## src/rtl/sram_loader_pkg.sv

```systemverilog
// Shared types and constants for the boot-time SRAM program loader.
package sram_loader_pkg;

    typedef enum logic [2:0] {
        S_IDLE,
        S_LEN_LO,
        S_LEN_HI,
        S_DATA,
        S_WRITE,
        S_CSUM,
        S_DONE,
        S_ERROR
    } state_t;

    localparam logic [7:0] SYNC_DEFAULT = 8'hA5;
    localparam int         LEN_W        = 16;

endpackage

```

## src/rtl/sram_loader.sv

```systemverilog
// Framed UART byte stream to SRAM word loader; holds the core off the
// SRAM port until a frame with a good checksum has been written.
module sram_loader
    import sram_loader_pkg::*;
#(
    parameter int         WIDTH      = 32,
    parameter int         DEPTH      = 256,
    parameter int         ADDR_WIDTH = $clog2(DEPTH),
    parameter logic [7:0] SYNC       = SYNC_DEFAULT,
    parameter int         TIMEOUT    = 1000000
) (
    input  logic                  clk,
    input  logic                  rst,
    input  logic [7:0]            rx_data,
    input  logic                  rx_valid,
    output logic                  rx_ready,
    output logic [ADDR_WIDTH-1:0] mem_addr,
    output logic [WIDTH-1:0]      mem_wdata,
    output logic                  mem_we,
    output logic                  cpu_hold,
    output logic                  done,
    output logic                  error
);

    localparam int BYTES = WIDTH / 8;
    localparam int BW    = (BYTES > 1) ? $clog2(BYTES) : 1;
    localparam int TW    = $clog2(TIMEOUT + 1);

    localparam logic [LEN_W-1:0] DEPTH_L  = LEN_W'(DEPTH);
    localparam logic [BW-1:0]    LAST_IDX = BW'(BYTES - 1);
    localparam logic [TW-1:0]    TMO_LAST = TW'(TIMEOUT - 1);

    state_t                  state_q, state_d;
    logic                    rx_ready_q, rx_ready_d;
    logic [ADDR_WIDTH-1:0]   addr_q, addr_d;
    logic [WIDTH-1:0]        word_q, word_d;
    logic [BW-1:0]           idx_q, idx_d;
    logic [7:0]              sum_q, sum_d;
    logic [7:0]              len_lo_q, len_lo_d;
    logic [LEN_W-1:0]        len_q, len_d;
    logic [TW-1:0]           tmo_q, tmo_d;
    logic                    error_q, error_d;

    logic                    acc;
    logic                    counting;
    logic                    tmo_hit;
    logic                    last_word;
    logic [LEN_W-1:0]        len_in;

    assign acc      = rx_valid && rx_ready_q;
    assign len_in   = {rx_data, len_lo_q};
    assign counting = (state_q == S_LEN_LO) || (state_q == S_LEN_HI) ||
                      (state_q == S_DATA)   || (state_q == S_CSUM);
    assign tmo_hit  = counting && !acc && (tmo_q == TMO_LAST);
    assign last_word = (LEN_W'(addr_q) + LEN_W'(1)) == len_q;

    always_ff @(posedge clk or posedge rst) begin
        if (rst) begin
            state_q    <= S_IDLE;
            rx_ready_q <= 1'b0;
            addr_q     <= '0;
            word_q     <= '0;
            idx_q      <= '0;
            sum_q      <= '0;
            len_lo_q   <= '0;
            len_q      <= '0;
            tmo_q      <= '0;
            error_q    <= 1'b0;
        end else begin
            state_q    <= state_d;
            rx_ready_q <= rx_ready_d;
            addr_q     <= addr_d;
            word_q     <= word_d;
            idx_q      <= idx_d;
            sum_q      <= sum_d;
            len_lo_q   <= len_lo_d;
            len_q      <= len_d;
            tmo_q      <= tmo_d;
            error_q    <= error_d;
        end
    end

    // A failed frame drops straight back to IDLE; error_q records it.
    always_comb begin
        state_d = state_q;
        unique case (state_q)
            S_IDLE: begin
                if (acc && rx_data == SYNC)
                    state_d = S_LEN_LO;
            end
            S_LEN_LO: begin
                if (tmo_hit)
                    state_d = S_IDLE;
                else if (acc)
                    state_d = S_LEN_HI;
            end
            S_LEN_HI: begin
                if (tmo_hit)
                    state_d = S_IDLE;
                else if (acc) begin
                    if (len_in > DEPTH_L)
                        state_d = S_IDLE;
                    else if (len_in == '0)
                        state_d = S_CSUM;
                    else
                        state_d = S_DATA;
                end
            end
            S_DATA: begin
                if (tmo_hit)
                    state_d = S_IDLE;
                else if (acc && idx_q == LAST_IDX)
                    state_d = S_WRITE;
            end
            S_WRITE: begin
                state_d = last_word ? S_CSUM : S_DATA;
            end
            S_CSUM: begin
                if (tmo_hit)
                    state_d = S_IDLE;
                else if (acc)
                    state_d = (rx_data == sum_q) ? S_DONE : S_IDLE;
            end
            S_DONE: begin
                state_d = S_DONE;
            end
            default: begin
                state_d = S_IDLE;
            end
        endcase
    end

    always_comb begin
        rx_ready_d = (state_d != S_WRITE);
        addr_d     = addr_q;
        word_d     = word_q;
        idx_d      = idx_q;
        sum_d      = sum_q;
        len_lo_d   = len_lo_q;
        len_d      = len_q;
        error_d    = error_q;
        tmo_d      = (!counting || acc) ? '0 : tmo_q + 1'b1;

        if (tmo_hit)
            error_d = 1'b1;

        unique case (state_q)
            S_IDLE: begin
                if (acc && rx_data == SYNC) begin
                    error_d = 1'b0;
                    addr_d  = '0;
                    idx_d   = '0;
                    sum_d   = '0;
                end
            end
            S_LEN_LO: begin
                if (acc) begin
                    len_lo_d = rx_data;
                    sum_d    = sum_q + rx_data;
                end
            end
            S_LEN_HI: begin
                if (acc) begin
                    len_d = len_in;
                    sum_d = sum_q + rx_data;
                    if (len_in > DEPTH_L)
                        error_d = 1'b1;
                end
            end
            S_DATA: begin
                if (acc) begin
                    // First byte of a word ends up in bits 7:0.
                    word_d = (word_q >> 8) |
                             (WIDTH'(rx_data) << (WIDTH - 8));
                    sum_d  = sum_q + rx_data;
                    idx_d  = (idx_q == LAST_IDX) ? '0 : idx_q + 1'b1;
                end
            end
            S_WRITE: begin
                if (!last_word)
                    addr_d = addr_q + 1'b1;
            end
            S_CSUM: begin
                if (acc && rx_data != sum_q)
                    error_d = 1'b1;
            end
            default: begin
            end
        endcase
    end

    always_comb begin
        mem_we    = (state_q == S_WRITE);
        cpu_hold  = (state_q != S_DONE);
        done      = (state_q == S_DONE);
        error     = error_q;
        rx_ready  = rx_ready_q;
        mem_addr  = addr_q;
        mem_wdata = word_q;
    end

endmodule
```

## config.mk

```make
export PLATFORM = asap7
export DESIGN_NAME = sram_loader
export DESIGN_NICKNAME = d
export VERILOG_FILES = /design/src/rtl/sram_loader_pkg.sv /design/src/rtl/sram_loader.sv
export SDC_FILE = /design/constraint.sdc
export NUM_CORES = 1
export LEC_CHECK = 0
export ABC_AREA = 1
export BUFFER_PORTS_ARGS = -buffer_cell BUFx2_ASAP7_75t_R
export CAP_MARGIN = 40
export CELL_PAD_IN_SITES_DETAIL_PLACEMENT = 0
export CELL_PAD_IN_SITES_GLOBAL_PLACEMENT = 2
export CORE_MARGIN = 1.2
export CORE_UTILIZATION = 37
export CORNER = WC
export CTS_CLUSTER_SIZE = 25
export DETAILED_ROUTE_END_ITERATION = 12
export GPL_TIMING_DRIVEN = 0
export PLACE_DENSITY = 0.88
export SLEW_MARGIN = 25
export SYNTH_ARGS = -nofsm -noshare
export SYNTH_HDL_FRONTEND = slang
export SYNTH_SLANG_ARGS = --single-unit
```

## constraint.sdc

```tcl
# times in ps, capacitances in fF
create_clock -name clk -period 480 [get_ports clk]
set_input_delay 48 -clock clk [delete_from_list [all_inputs] [get_ports clk]]
set_output_delay 48 -clock clk [all_outputs]
set_load 5 [all_outputs]
```

# ---- Word level (Yosys, flattened, before mapping)
# Index checks and enable logic that the tools add are counted.
dict set report totals {
  input_bits 11
  ff_bits 99
  word_cells 89
}
dict set report classes {
  reduce_logical 24
  add_sub_neg 5
  n_eq_ne 18
  magnitude_cmp 1
  muxes 30
  bitwise 1
}
# operator n
set op_table {}
lappend op_table {{3-bit 2-to-1 mux} 13}
lappend op_table {{24-bit by 32-bit bitwise OR with 32-bit output} 1}
lappend op_table {{8-bit one-hot mux with 2 select lines} 2}
lappend op_table {{8-bit 2-to-1 mux} 3}
lappend op_table {{3-bit one-hot mux with 7 select lines} 1}
lappend op_table {{20-bit by 1-bit adder with 20-bit output, second input constant} 1}
lappend op_table {{20-bit equality test, second input constant} 1}
lappend op_table {{20-bit 2-to-1 mux} 1}
lappend op_table {{9-bit by 16-bit equality test with 1-bit output} 1}
lappend op_table {{16-bit by 9-bit greater-than comparator with 1-bit output, second input constant} 1}
lappend op_table {{16-bit zero test} 1}
lappend op_table {{8-bit by 1-bit adder with 9-bit output, second input constant} 1}
lappend op_table {{3-bit equality test, second input constant} 3}
lappend op_table {{3-bit AND reduction} 3}
lappend op_table {{8-bit by 1-bit adder with 8-bit output, second input constant} 1}
lappend op_table {{8-bit adder} 1}
lappend op_table {{8-bit equality test} 1}
lappend op_table {{8-bit equality test, second input constant} 1}
lappend op_table {{8-bit inequality test} 1}
lappend op_table {{3-bit by 2-bit equality test with 1-bit output, second input constant} 2}
lappend op_table {{1-bit logical AND} 6}
lappend op_table {{2-bit 2-to-1 mux} 3}
lappend op_table {{2-bit inequality test, second input constant} 3}
lappend op_table {{3-bit inequality test, second input constant} 2}
lappend op_table {{13 further kinds} 25}

# ---- Depth between registers and ports, before layout
# Gate-level depths: netlist of the first run.
dict set report logic_depth {
  word_depth 10
  ltp_mapped 12
  mapped_depth_nobuf 12
}

# ---- Least setup slack after synthesis of the first run
# Ideal clock, no wire load.
dict set report synth_path {
  path_type {register to register}
  startpoint {register addr_q[2] (netlist: mem_addr[2])}
  endpoint {register state_q[1]}
  arrival_ps 486.1
  slack_ps -41.9
  stages_incl_launch_ff 11
  period_less_slack_ps 521.9
  path_buffers 0
  path_cell_list {DFFASRHQNx1 INVx2 XOR2x2 XOR2x2 NAND2x1 NOR2x1 NAND2x1 NOR2x1 AOI21x1 NOR2x2 NAND2x2}
}
dict set report synth_via {
  elab_chain_cells 4
}
# element line_no
set synth_lines {}
lappend synth_lines {{start, declared} sram_loader.sv:35} ;# logic [ADDR_WIDTH-1:0] addr_q, addr_d;
lappend synth_lines {{start signal, assigned} sram_loader.sv:72} ;# addr_q <= addr_d;
lappend synth_lines {{8-bit by 1-bit adder with 9-bit output} sram_loader.sv:55} ;# assign last_word = (LEN_W'(addr_q) + LEN_W'(1)) == len_q;
lappend synth_lines {{9-bit by 16-bit equality test with 1-bit output} sram_loader.sv:55}
lappend synth_lines {{3-bit 2-to-1 mux} sram_loader.sv:116} ;# state_d = last_word ? S_CSUM : S_DATA;
lappend synth_lines {{3-bit one-hot mux with 7 select lines} sram_loader.sv:86} ;# unique case (state_q)
lappend synth_lines {{named net state_d[1]} sram_loader.sv:33} ;# state_t state_q, state_d;
lappend synth_lines {{end signal, assigned} sram_loader.sv:70} ;# state_q <= state_d;
lappend synth_lines {{end, declared} sram_loader.sv:33}
# The timed path passes the listed nets, and every way through them passes these cells.
# A chain may end at the register's enable or synchronous reset.

# ---- Final worst setup path of the first run
dict set report layout_path {
  startpoint {register sum_q[0]}
  endpoint {register sum_q[6]}
}
dict set report layout_via {
  elab_chain_cells 3
}
# element line_no
set layout_lines {}
lappend layout_lines {{start, declared} sram_loader.sv:38} ;# logic [7:0] sum_q, sum_d;
lappend layout_lines {{start signal, assigned} sram_loader.sv:75} ;# sum_q <= sum_d;
lappend layout_lines {{8-bit adder} {sram_loader.sv:159, sram_loader.sv:165, sram_loader.sv:175}}
lappend layout_lines {{8-bit 2-to-1 mux} {sram_loader.sv:157, sram_loader.sv:163, sram_loader.sv:171}}
lappend layout_lines {{8-bit one-hot mux with 2 select lines} sram_loader.sv:147} ;# unique case (state_q)
# Every way passes these cells. The select of a mux whose other input is x is not followed.

==> flow_summary.toml, run 1 <==
[die]
io-pin-count = 56
core_um2 = 215
fp.dieH_um = 17.2
initial_core_util_pct = 37.8
die_w_um = 17.2
die-area_um2 = 296
rows = 54

[clock_network]
cts_htree_levels = 3
clock-root-buffer = "BUFx4"
cts_tree = "built"
cts_buffer_depth = 2
numCtsBuffers = 9
clkTransAtPathRegs_ps = 45
clk_latency_ps = 99
clkSinkCount = 99

[grt]
grt_max_degree = 44
grt_pass1_wl_um = 2630
grt_pass1_vias = 5408
grt_usage_pct = 6.81
grt-ovfl-total = 0

[detailed_routing]
vias = 5628
wire_per_inst_um = 1.79
drtIter0Drc = 101
drt_pass1_iterations = 4
drt_drc_violations_left = 0
vias_per_cell = 6.16
finalWirelength_um = 1630
ant_nets = 0

[yosys]
yosysWarningCount = 1
synth_top_flop_cell = "DFFASRHQNx1"
yosysUniqueCellTypes = 36
postSynthAreaPerCell_um2 = 0.137
synth_area_leaders = "DFFASRHQNx1 46%, NOR2x1 9.3%, AO21x1 7.7%"
seq_area_frac_synth_pct = 46.2
synth-async-reset-ratio_pct = 100
syn_area_um2 = 81.2
syn-instance-count = 592
yosysTopAreaCell = "DFFASRHQNx1"
ys_seq_elements = 99
synth_top_area_share_pct = 46.2

[power]
p_leak_nw = 1060
fin_total_pwr_uw = 335
power.density_nw_per_um2 = 3360
peakVddDrop_uv = 1290

[job]
maxCapViolCount = 0

[final_layout]
drive_gt1_share_pct = 25.7
finalInstanceArea_um2 = 99.6
syn_to_final_growth_pct = 22.7
n_antenna_cell = 0
multi_input_area_um2 = 37.9
fin_util_pct = 46.3
seqCellArea_um2 = 37.5
nNetsFinal = 815
nFillCells = 1121

[setup_path]
crit_top_cell = "FAx1"
endpoint_kind = "flop"
slowest_delay_ps = 101
crit_type = "flop to flop"
crit_chain = "INVx1 -> NAND2x1 -> FAx1 -> FAx1 -> INVx1 -> MAJx2 -> INVx2 -> MAJx2 -> FAx1 -> XNOR2x2 -> AO22x1"
reg2reg_from = "sum_q[0]$_DFFE_PP0P_"
setup.worst_path.start_class = "flop"
critPathLaunch = "sum_q[0]$_DFFE_PP0P_"
required_ps = 575
critical_path_arrival_ps = 614
critPathMaxFanout = 2
cp_slowest_cell = "DFFASRHQNx1"

[sta]
skew_ps = 8.12
max_freq_mhz = 1930
rsz0062_at_grt = "true"
slew_viol_final = 0
post-route-period-util_pct = 108
relSlewSlack_pct = 67.1
tightest_slew_ps = 105
hold_viol = 0
setup_viol = 13
min_period_ps = 519
whs_ps = 9.34
layout_setup_ws_ps = -39.4

[min_path]
hp-class = "input pin to async pin"

[placed_design]
post_dp_cell_area_um2 = 93.4
place_ws_ps = -79.0
gp_congestion = 0.552
dp_hpwl_um = 1220
portBuffers = 53

[status]
outcome = "finished with violations"
violations = "negative setup slack"
through the flow:
stage          setup TNS [ps]  instances
3_3_place_gp             -997        851
4_1_cts                  -246        899
6_report                 -178        914
2_1_floorplan            -281        690
5_1_grt                  -446        914
3_5_place_dp            -1139        853
power breakdown:
| group | switching (mW) | internal (mW) |
|---|---|---|
| sequential | 0.00383 | 0.143 |
| clock | 0.0692 | 0.0382 |
| combinational | 0.0461 | 0.0332 |
| total | 0.119 | 0.215 |
what timing repair did:
action,4_1_cts,5_1_grt
setup buffers,20,14
pin swaps,14,12
setup endpoints to repair,40,34
hold buffers,10,1
gates resized for setup,15,7
endpoints found under the hold margin,36,1
layer usage:
layer	GRT usage [%]	wire length, um	vias up	part of all wire, %
M4	1.34	95	68	5.8
M5	2.19	53	0	3.2
M2	14.9	635	3145	39
M7	0	0	-	0
M6	0	0	0	0
M3	14.6	849	249	52
M1	-	-	2166	-
path summary, 6_finish.rpt:
path	depth (start not counted)	slack, ps	endpoint
max reg2reg	11	-39	sum_q[6]$_DFFE_PP0P_
max	11	-39	sum_q[6]$_DFFE_PP0P_
min reg2reg	1	84	tmo_q[17]$_DFF_PP0_
min	4	9	mem_wdata[27]$_DFFE_PP0P_
min in group clk	3	13	mem_wdata[28]$_DFFE_PP0P_
max in group asynchronous	6	321	mem_addr[1]$_DFFE_PP0P_
placed cells by master (no fill, tap or decap), types with 5 or more instances in the layout:
master / count
NAND2x2: 11
AND4x1: 5
NAND3x1: 9
AND3x1: 31
OAI21x1: 17
XOR2x2: 15
OR4x1: 5
OA21x2: 5
NAND2x1: 38
AO21x1: 71
NOR2x1: 86
BUFx2: 105
BUFx3: 8
AO22x1: 7
BUFx4: 9
INVx2: 5
AOI21x1: 10
DFFASRHQNx1: 99
INVx1: 102
AND2x2: 20
TIEHIx1: 99
worst max-delay path: cells and delay by family (launching register included):
| kind | cells | cell delay (ps) |
|---|---|---|
| adder cells (fa/ha/maj) | 5 | 216 |
| flip-flops | 1 | 101 |
| buffers and inverters | 3 | 69 |
| XOR/XNOR | 1 | 67 |
| AO/OA/AOI/OAI | 1 | 40 |
| AND/OR/NAND/NOR | 1 | 22 |
flip-flops by register name (all words and copies together) (netlist names):
signal and flops:
idx_q 2, error 1, mem_addr 8, sum_q 8, len_lo_q 8, len_q 16, mem_wdata 32, tmo_q 20
rx_ready 1, state_q 3
cell usage after synthesis (3+ instances only):
cell         number
INVx1           106
DFFASRHQNx1      99
XNOR2x2           3
AND2x2           21
AO21x1           71
XOR2x2           15
NAND3x1           9
OA21x2            5
OR4x1             5
AOI21x1          10
BUFx2            17
NOR2x1           86
AO22x1            7
OAI21x1          17
AND4x1            5
XOR2x1            3
NOR3x1            4
FAx1              3
NAND2x1          47
OR3x1             4
AND3x1           33
final cells by class:
type / instances / area share, %
Tap cell: 108 / 3.16
Sequential cell: 99 / 37.7
Buffer: 20 / 1.77
Multi-Input combinational cell: 364 / 38.1
Tie cell: 99 / 4.35
Inverter: 108 / 4.89
Timing Repair Buffer: 100 / 8.20
Clock buffer: 10 / 1.10
Clock inverter: 6 / 0.790
cells by family after synthesis:
kind of cell | after synthesis | synth area share [%]
compound gates | 116 | 14.6
xor+xnor | 21 | 4.20
fa+ha+maj | 5 | 1.08
buf+inv | 128 | 7.99
flops | 99 | 46.2
other cells | 1 | 0.0539
simple gates | 222 | 25.9
(Power assumes the default switching activity.)
==> inputs of run 2 (changes only) <==
Settings changed: CELL_PAD_IN_SITES_DETAIL_PLACEMENT 0 to 1, CELL_PAD_IN_SITES_GLOBAL_PLACEMENT 2 to 1, PLACE_DENSITY 0.88 to 0.77.
==> run 2 against run 1 <==
  * The run still ends with negative setup slack unresolved
  * Die area unchanged
  * Hold slack worse by 0.93 ps
  * Total power decreased by 1.0%
  * Combinational power is 5.1% lower
  * Critical endpoint unchanged
  * Largest power group unchanged
==> flow_summary.toml, run 2 (synthesis results as in run 1) <==
[status]
violations = "negative setup slack"
outcome = "finished with violations"

[final_layout]
fin_util_pct = 46.1
syn_to_final_growth_pct = 22.1
nNetsFinal = 811
fin_cells = 910
largest_reg_flops = 32
layout_common_cells = "103 x INVx1, 103 x BUFx2, 99 x DFFASRHQNx1, 99 x TIEHIx1, 86 x NOR2x1"
drive_gt1_share_pct = 24.8
n_antenna_cell = 0

[setup_path]
cp.depth = 11
critical_path_arrival_ps = 603
path_buf_inv = 3
crit_chain = "INVx1 -> NAND2x1 -> FAx1 -> FAx1 -> INVx1 -> MAJx2 -> INVx2 -> MAJx2 -> FAx1 -> XNOR2x2 -> AO22x1"
crit_type = "flop to flop"
slowest_delay_ps = 105
r2r_cells = 11
cp_slowest_cell = "DFFASRHQNx1"
endpoint_kind = "flop"
crit_top_cell = "FAx1"
critPathMaxFanout = 2
required_ps = 581
setup.worst_path.start_class = "flop"
path_delay_family = "adder cells"

[detailed_routing]
vias = 5574
wire_per_inst_um = 1.77
wl_m2_um = 624
wl_m3_um = 833
ant_nets = 0
vias_per_cell = 6.13
finalWirelength_um = 1610
dr_wl_m4_um = 101
drtIter0Drc = 136
drt_drc_violations_left = 0
drt_pass1_iterations = 4

[placed_design]
dp.cells = 853
dp_hpwl_um = 1220
portBuffers = 53
gp_congestion = 0.560

[sta]
rsz0062_at_grt = "true"
setup_viol = 11
post-route-period-util_pct = 104
min_period_ps = 502
slew_viol_final = 0
max_freq_mhz = 1990
whs_ps = 8.42
fin_tns_setup_ps = -105
hold_viol = 0
skew_ps = 8.09
layout_setup_ws_ps = -21.6
tightest_slew_ps = 102
relSlewSlack_pct = 68.2

[grt]
grt_max_degree = 38
grt_pass1_wl_um = 2650
grt-ovfl-total = 0
grt_pass1_vias = 5361
grt_usage_pct = 6.78

[power]
p_leak_nw = 1050
pwr-share-clk_pct = 32.5
seq_power_share_pct = 44.5
p_switching_uw = 120
power.density_nw_per_um2 = 3340
switching_share_pct = 36.1
fin_total_pwr_uw = 331
power.internal_uw = 211
pwr-share-comb_pct = 22.9
peakVddDrop_uv = 1320

[die]
die_w_um = 17.2
core_um2 = 215
die-area_um2 = 296
io-pin-count = 56
rows = 54
initial_core_util_pct = 37.8
fp.dieH_um = 17.2

[clock_network]
clock-root-buffer = "BUFx4"
clkTransAtPathRegs_ps = 48
cts_tree = "built"
clk_latency_ps = 99
cts_htree_levels = 3
cts_buffer_depth = 2
numCtsBuffers = 9
clkSinkCount = 99

[job]
maxCapViolCount = 0

[min_path]
hp-class = "input pin to async pin"
-- run 2: cell types whose count changed in the layout (fill, tap and decap cells not counted), sizes merged --
cell     delta
BUF         -4
CKINVDC     +1
INV         -1
-- run 2: path summary, 6_finish.rpt --
| path | startpoint | slack (ps) | endpoint |
|---|---|---|---|
| setup / recovery | sum_q[0]$_DFFE_PP0P_ | -22 | sum_q[6]$_DFFE_PP0P_ |
| hold reg to reg | tmo_q[17]$_DFF_PP0_ | 86 | tmo_q[17]$_DFF_PP0_ |
| max in group asynchronous | rst | 364 | len_q[4]$_DFFE_PP0P_ |
| setup reg to reg | sum_q[0]$_DFFE_PP0P_ | -22 | sum_q[6]$_DFFE_PP0P_ |
| hold / removal | rst | 8 | mem_wdata[17]$_DFFE_PP0P_ |
| min in group clk | rx_data[6] | 13 | mem_wdata[30]$_DFFE_PP0P_ |
-- run 2: cell type report --
type	instances	area (um^2)
plain buffers	20	1.76
clock buffers	10	0.991
clock inverters	6	1.08
fillers	1454	116
inverters	108	4.86
multi-input cells	364	37.7
flip-flops and latches	99	37.5
well taps	108	3.15
tie cells	99	4.33
repair buffers	96	7.74
-- run 2: power groups by stage --
stage | registers, mW | logic, mW | clock network (mW)
detailed placement | 0.153 | 0.0684 | 0
floorplan | 0.153 | 0.0579 | 0
global route | 0.148 | 0.0805 | 0.116
finish | 0.148 | 0.0760 | 0.108
global placement | 0.154 | 0.0665 | 0
CTS | 0.148 | 0.0735 | 0.110
-- run 2: what timing repair did --
item                       CTS  global route
pin swaps                    8            12
setup endpoints to repair   41            38
setup buffers               16            15
gates resized for setup      8             9
hold endpoints to repair    42             0
hold buffers                10             0
-- run 2: worst register-to-register path, stage delays in order (launching register included) --
cell and delay [ps]:
DFFASRHQNx1 105, INVx1 28, NAND2x1 21, FAx1 44, FAx1 41, INVx1 29
MAJx2 43, INVx2 11, MAJx2 42, FAx1 36, XNOR2x2 65, AO22x1 39
-- run 2: stage by stage --
step	setup WS [ps]	cell area [um^2]
finish	-21.6	99.1
detailed placement	-84.7	93.2
global route	-40.5	99.1
CTS	-29.0	97.7
global placement	-81.7	92.5
floorplan	-37.3	85.5
-- run 2: layer usage --
layer  vias up  GRT usage [%]  share of wire [%]
M5           0           1.75                3.2
M2        3140           15.5                 39
M1        2159              -                  -
M7           -              0                  0
M4          63           1.39                6.3
M3         212           14.3                 52
M6           0              0                  0
==> inputs of run 3 (changes only) <==
Settings changed: PLACE_DENSITY 0.77 to 0.75.
Clock period 480 ps to 590 ps, I/O delays scaled along.
==> run 3 against run 2 <==
  * The flow now finishes without violations
  * Via count hardly changed
  * Sequential power fell by 18%
  * Register-to-register slack gained 63 ps
  * Hold slack gained 0.32 ps
  * Total power fell by 20%
  * Maximum frequency decreased by 8.6%
  * Largest power group unchanged
==> flow_summary.toml, run 3 (synthesis results as in run 1) <==
[detailed_routing]
vias = 5578
vias_per_cell = 6.35
wire_per_inst_um = 1.92
finalWirelength_um = 1680
drt_pass1_iterations = 4
drt_drc_violations_left = 0
ant_nets = 0
drtIter0Drc = 120

[sta]
post-route-period-util_pct = 93.0
rsz0062_at_grt = "false"
relSlewSlack_pct = 55.1
layout_setup_ws_ps = 41.0
setup_viol = 0
hold_viol = 0
min_period_ps = 549
max_freq_mhz = 1820
slew_viol_final = 0
skew_ps = 10.0
tightest_slew_ps = 144
fin_tns_setup_ps = 0

[clock_network]
cts_resized = 0
cts_htree_levels = 3
cts_buffer_depth = 2
clkSinkCount = 99
clkTransAtPathRegs_ps = 50
cts_tree = "built"
clock-root-buffer = "BUFx4"
clk_latency_ps = 100
numCtsBuffers = 9

[die]
die-area_um2 = 296
initial_core_util_pct = 37.8
io-pin-count = 56
core_um2 = 215
rows = 54
die_w_um = 17.2
fp.dieH_um = 17.2

[power]
power.density_nw_per_um2 = 2760
peakVddDrop_uv = 990
p_leak_nw = 973

[final_layout]
layout_common_cells = "105 x INVx1, 99 x DFFASRHQNx1, 99 x TIEHIx1"
largest_reg_flops = 32
syn_to_final_growth_pct = 18.5
nNetsFinal = 779
drive_gt1_share_pct = 20.4
n_antenna_cell = 0
layout_commonest_cell = "INVx1"
nFillCells = 1425

[placed_design]
dp_hpwl_um = 1310
place_ws_ps = 17.7
portBuffers = 53
gp_congestion = 0.550

[setup_path]
crit_chain = "NOR2x1 -> NAND2x2 -> XOR2x1 -> XOR2x1 -> NOR2x1 -> NAND3x1 -> NOR2x1 -> AOI21x1 -> OAI21x1"
r2r_cells = 9
endpoint_kind = "flop"
cp.depth = 9
reg2reg_from = "mem_addr[2]$_DFFE_PP0P_"
slowest_delay_ps = 134
required_ps = 690
path_delay_family = "simple AND/OR/NAND/NOR gates"
path_buf_inv = 0
timing.rr.end = "mem_addr[7]$_DFFE_PP0P_"
critical_path_arrival_ps = 649
reg2reg_slack_ps = 41
cp_slowest_cell = "DFFASRHQNx1"
critPathMaxFanout = 8
crit_end = "mem_addr[7]$_DFFE_PP0P_"
crit_type = "flop to flop"
crit_top_cell = "NOR2x1"
setup.worst_path.start_class = "flop"
critPathLaunch = "mem_addr[2]$_DFFE_PP0P_"

[grt]
grt_pass1_vias = 5537
grt_usage_pct = 6.99
grt-ovfl-total = 0
grt_max_degree = 31
grt_pass1_wl_um = 2710

[min_path]
hp-class = "input pin to flop"

[job]
maxCapViolCount = 0

[status]
outcome = "finished clean"
-- run 3: changes by cell type in the layout (fill, tap and decap cells not counted), moves of 2 or more --
cell     before  now
BUFx2       103   78
BUFx3         7    1
NAND2x1      42   47
NAND2x2       7    2
AND3x1       30   33
AND3x4        2    0
BUFx6f        4    2
INVx1       103  105
INVx2         4    2
INVx4         0    2
INVx5         4    2
-- run 3: timing repair --
| item | 4_1_cts | 5_1_grt |
|---|---|---|
| hold buffers | 4 | 2 |
| hold endpoints to repair | 23 | 3 |
| setup buffers | 0 | 2 |
| setup endpoints to repair | 0 | 8 |
-- run 3: cell type report --
| class | count | area [um^2] | area share (%) |
|---|---|---|---|
| sequential | 99 | 37.5 | 39.0 |
| timing repair buffer | 64 | 5.48 | 5.70 |
| clock buffer | 10 | 0.991 | 1.03 |
| buffer | 20 | 1.74 | 1.80 |
| multi-input combinational | 364 | 37.1 | 38.6 |
| tie | 99 | 4.33 | 4.50 |
| clock inverter | 6 | 1.08 | 1.12 |
| inverter | 108 | 4.80 | 4.99 |
| tap | 108 | 3.15 | 3.27 |
-- run 3: worst min path at each step --
stage	from	end	slack [ps]	depth (start not counted)
CTS	rx_data[7]	mem_wdata[31]$_DFFE_PP0P_	0.9	2
detailed placement	rst	tmo_q[1]$_DFF_PP0_	88	2
global route	rx_data[0]	mem_wdata[24]$_DFFE_PP0P_	1	2
floorplan	rx_data[0]	mem_wdata[24]$_DFFE_PP0P_	70	1
finish	rx_data[3]	len_q[11]$_DFFE_PP0P_	9	2
global placement	tmo_q[17]$_DFF_PP0_	tmo_q[17]$_DFF_PP0_	86	1
-- run 3: power by group --
part	total [mW]	leakage [nW]	switching (mW)	internal, mW
registers	0.121	247	0.00376	0.117
logic	0.0571	698	0.0340	0.0223
clock network	0.0878	28.1	0.0585	0.0293
-- run 3: per-layer routing --
| layer | part of all wire [%] | wire length, um | GRT usage [%] |
|---|---|---|---|
| M2 | 36 | 605 | 14.7 |
| M3 | 55 | 922 | 15.8 |
| M7 | 0 | 0 | 0 |
| M5 | 3.2 | 54 | 2.15 |
| M4 | 6.1 | 102 | 1.08 |
| M6 | 0 | 0 | 0 |
-- run 3: worst reg2reg max path, stage by stage, from the launching register on --
cell	delay (ps)
DFFASRHQNx1	134
NOR2x1	53
NAND2x2	41
XOR2x1	53
XOR2x1	64
NOR2x1	39
NAND3x1	27
NOR2x1	31
AOI21x1	75
OAI21x1	32
-- run 3: through the flow --
step	instance area [um^2]	util, %	cells	total power [mW]	hold slack [ps]
6_report	96.2	44.8	878	0.266	8.74
5_1_grt	96.2	44.8	878	0.276	0.969
4_1_cts	95.8	44.6	874	0.267	0.866
3_5_place_dp	93.5	43.5	854	0.181	88.2
3_3_place_gp	92.5	43.0	851	0.180	85.7
2_1_floorplan	85.5	-	690	0.172	69.6
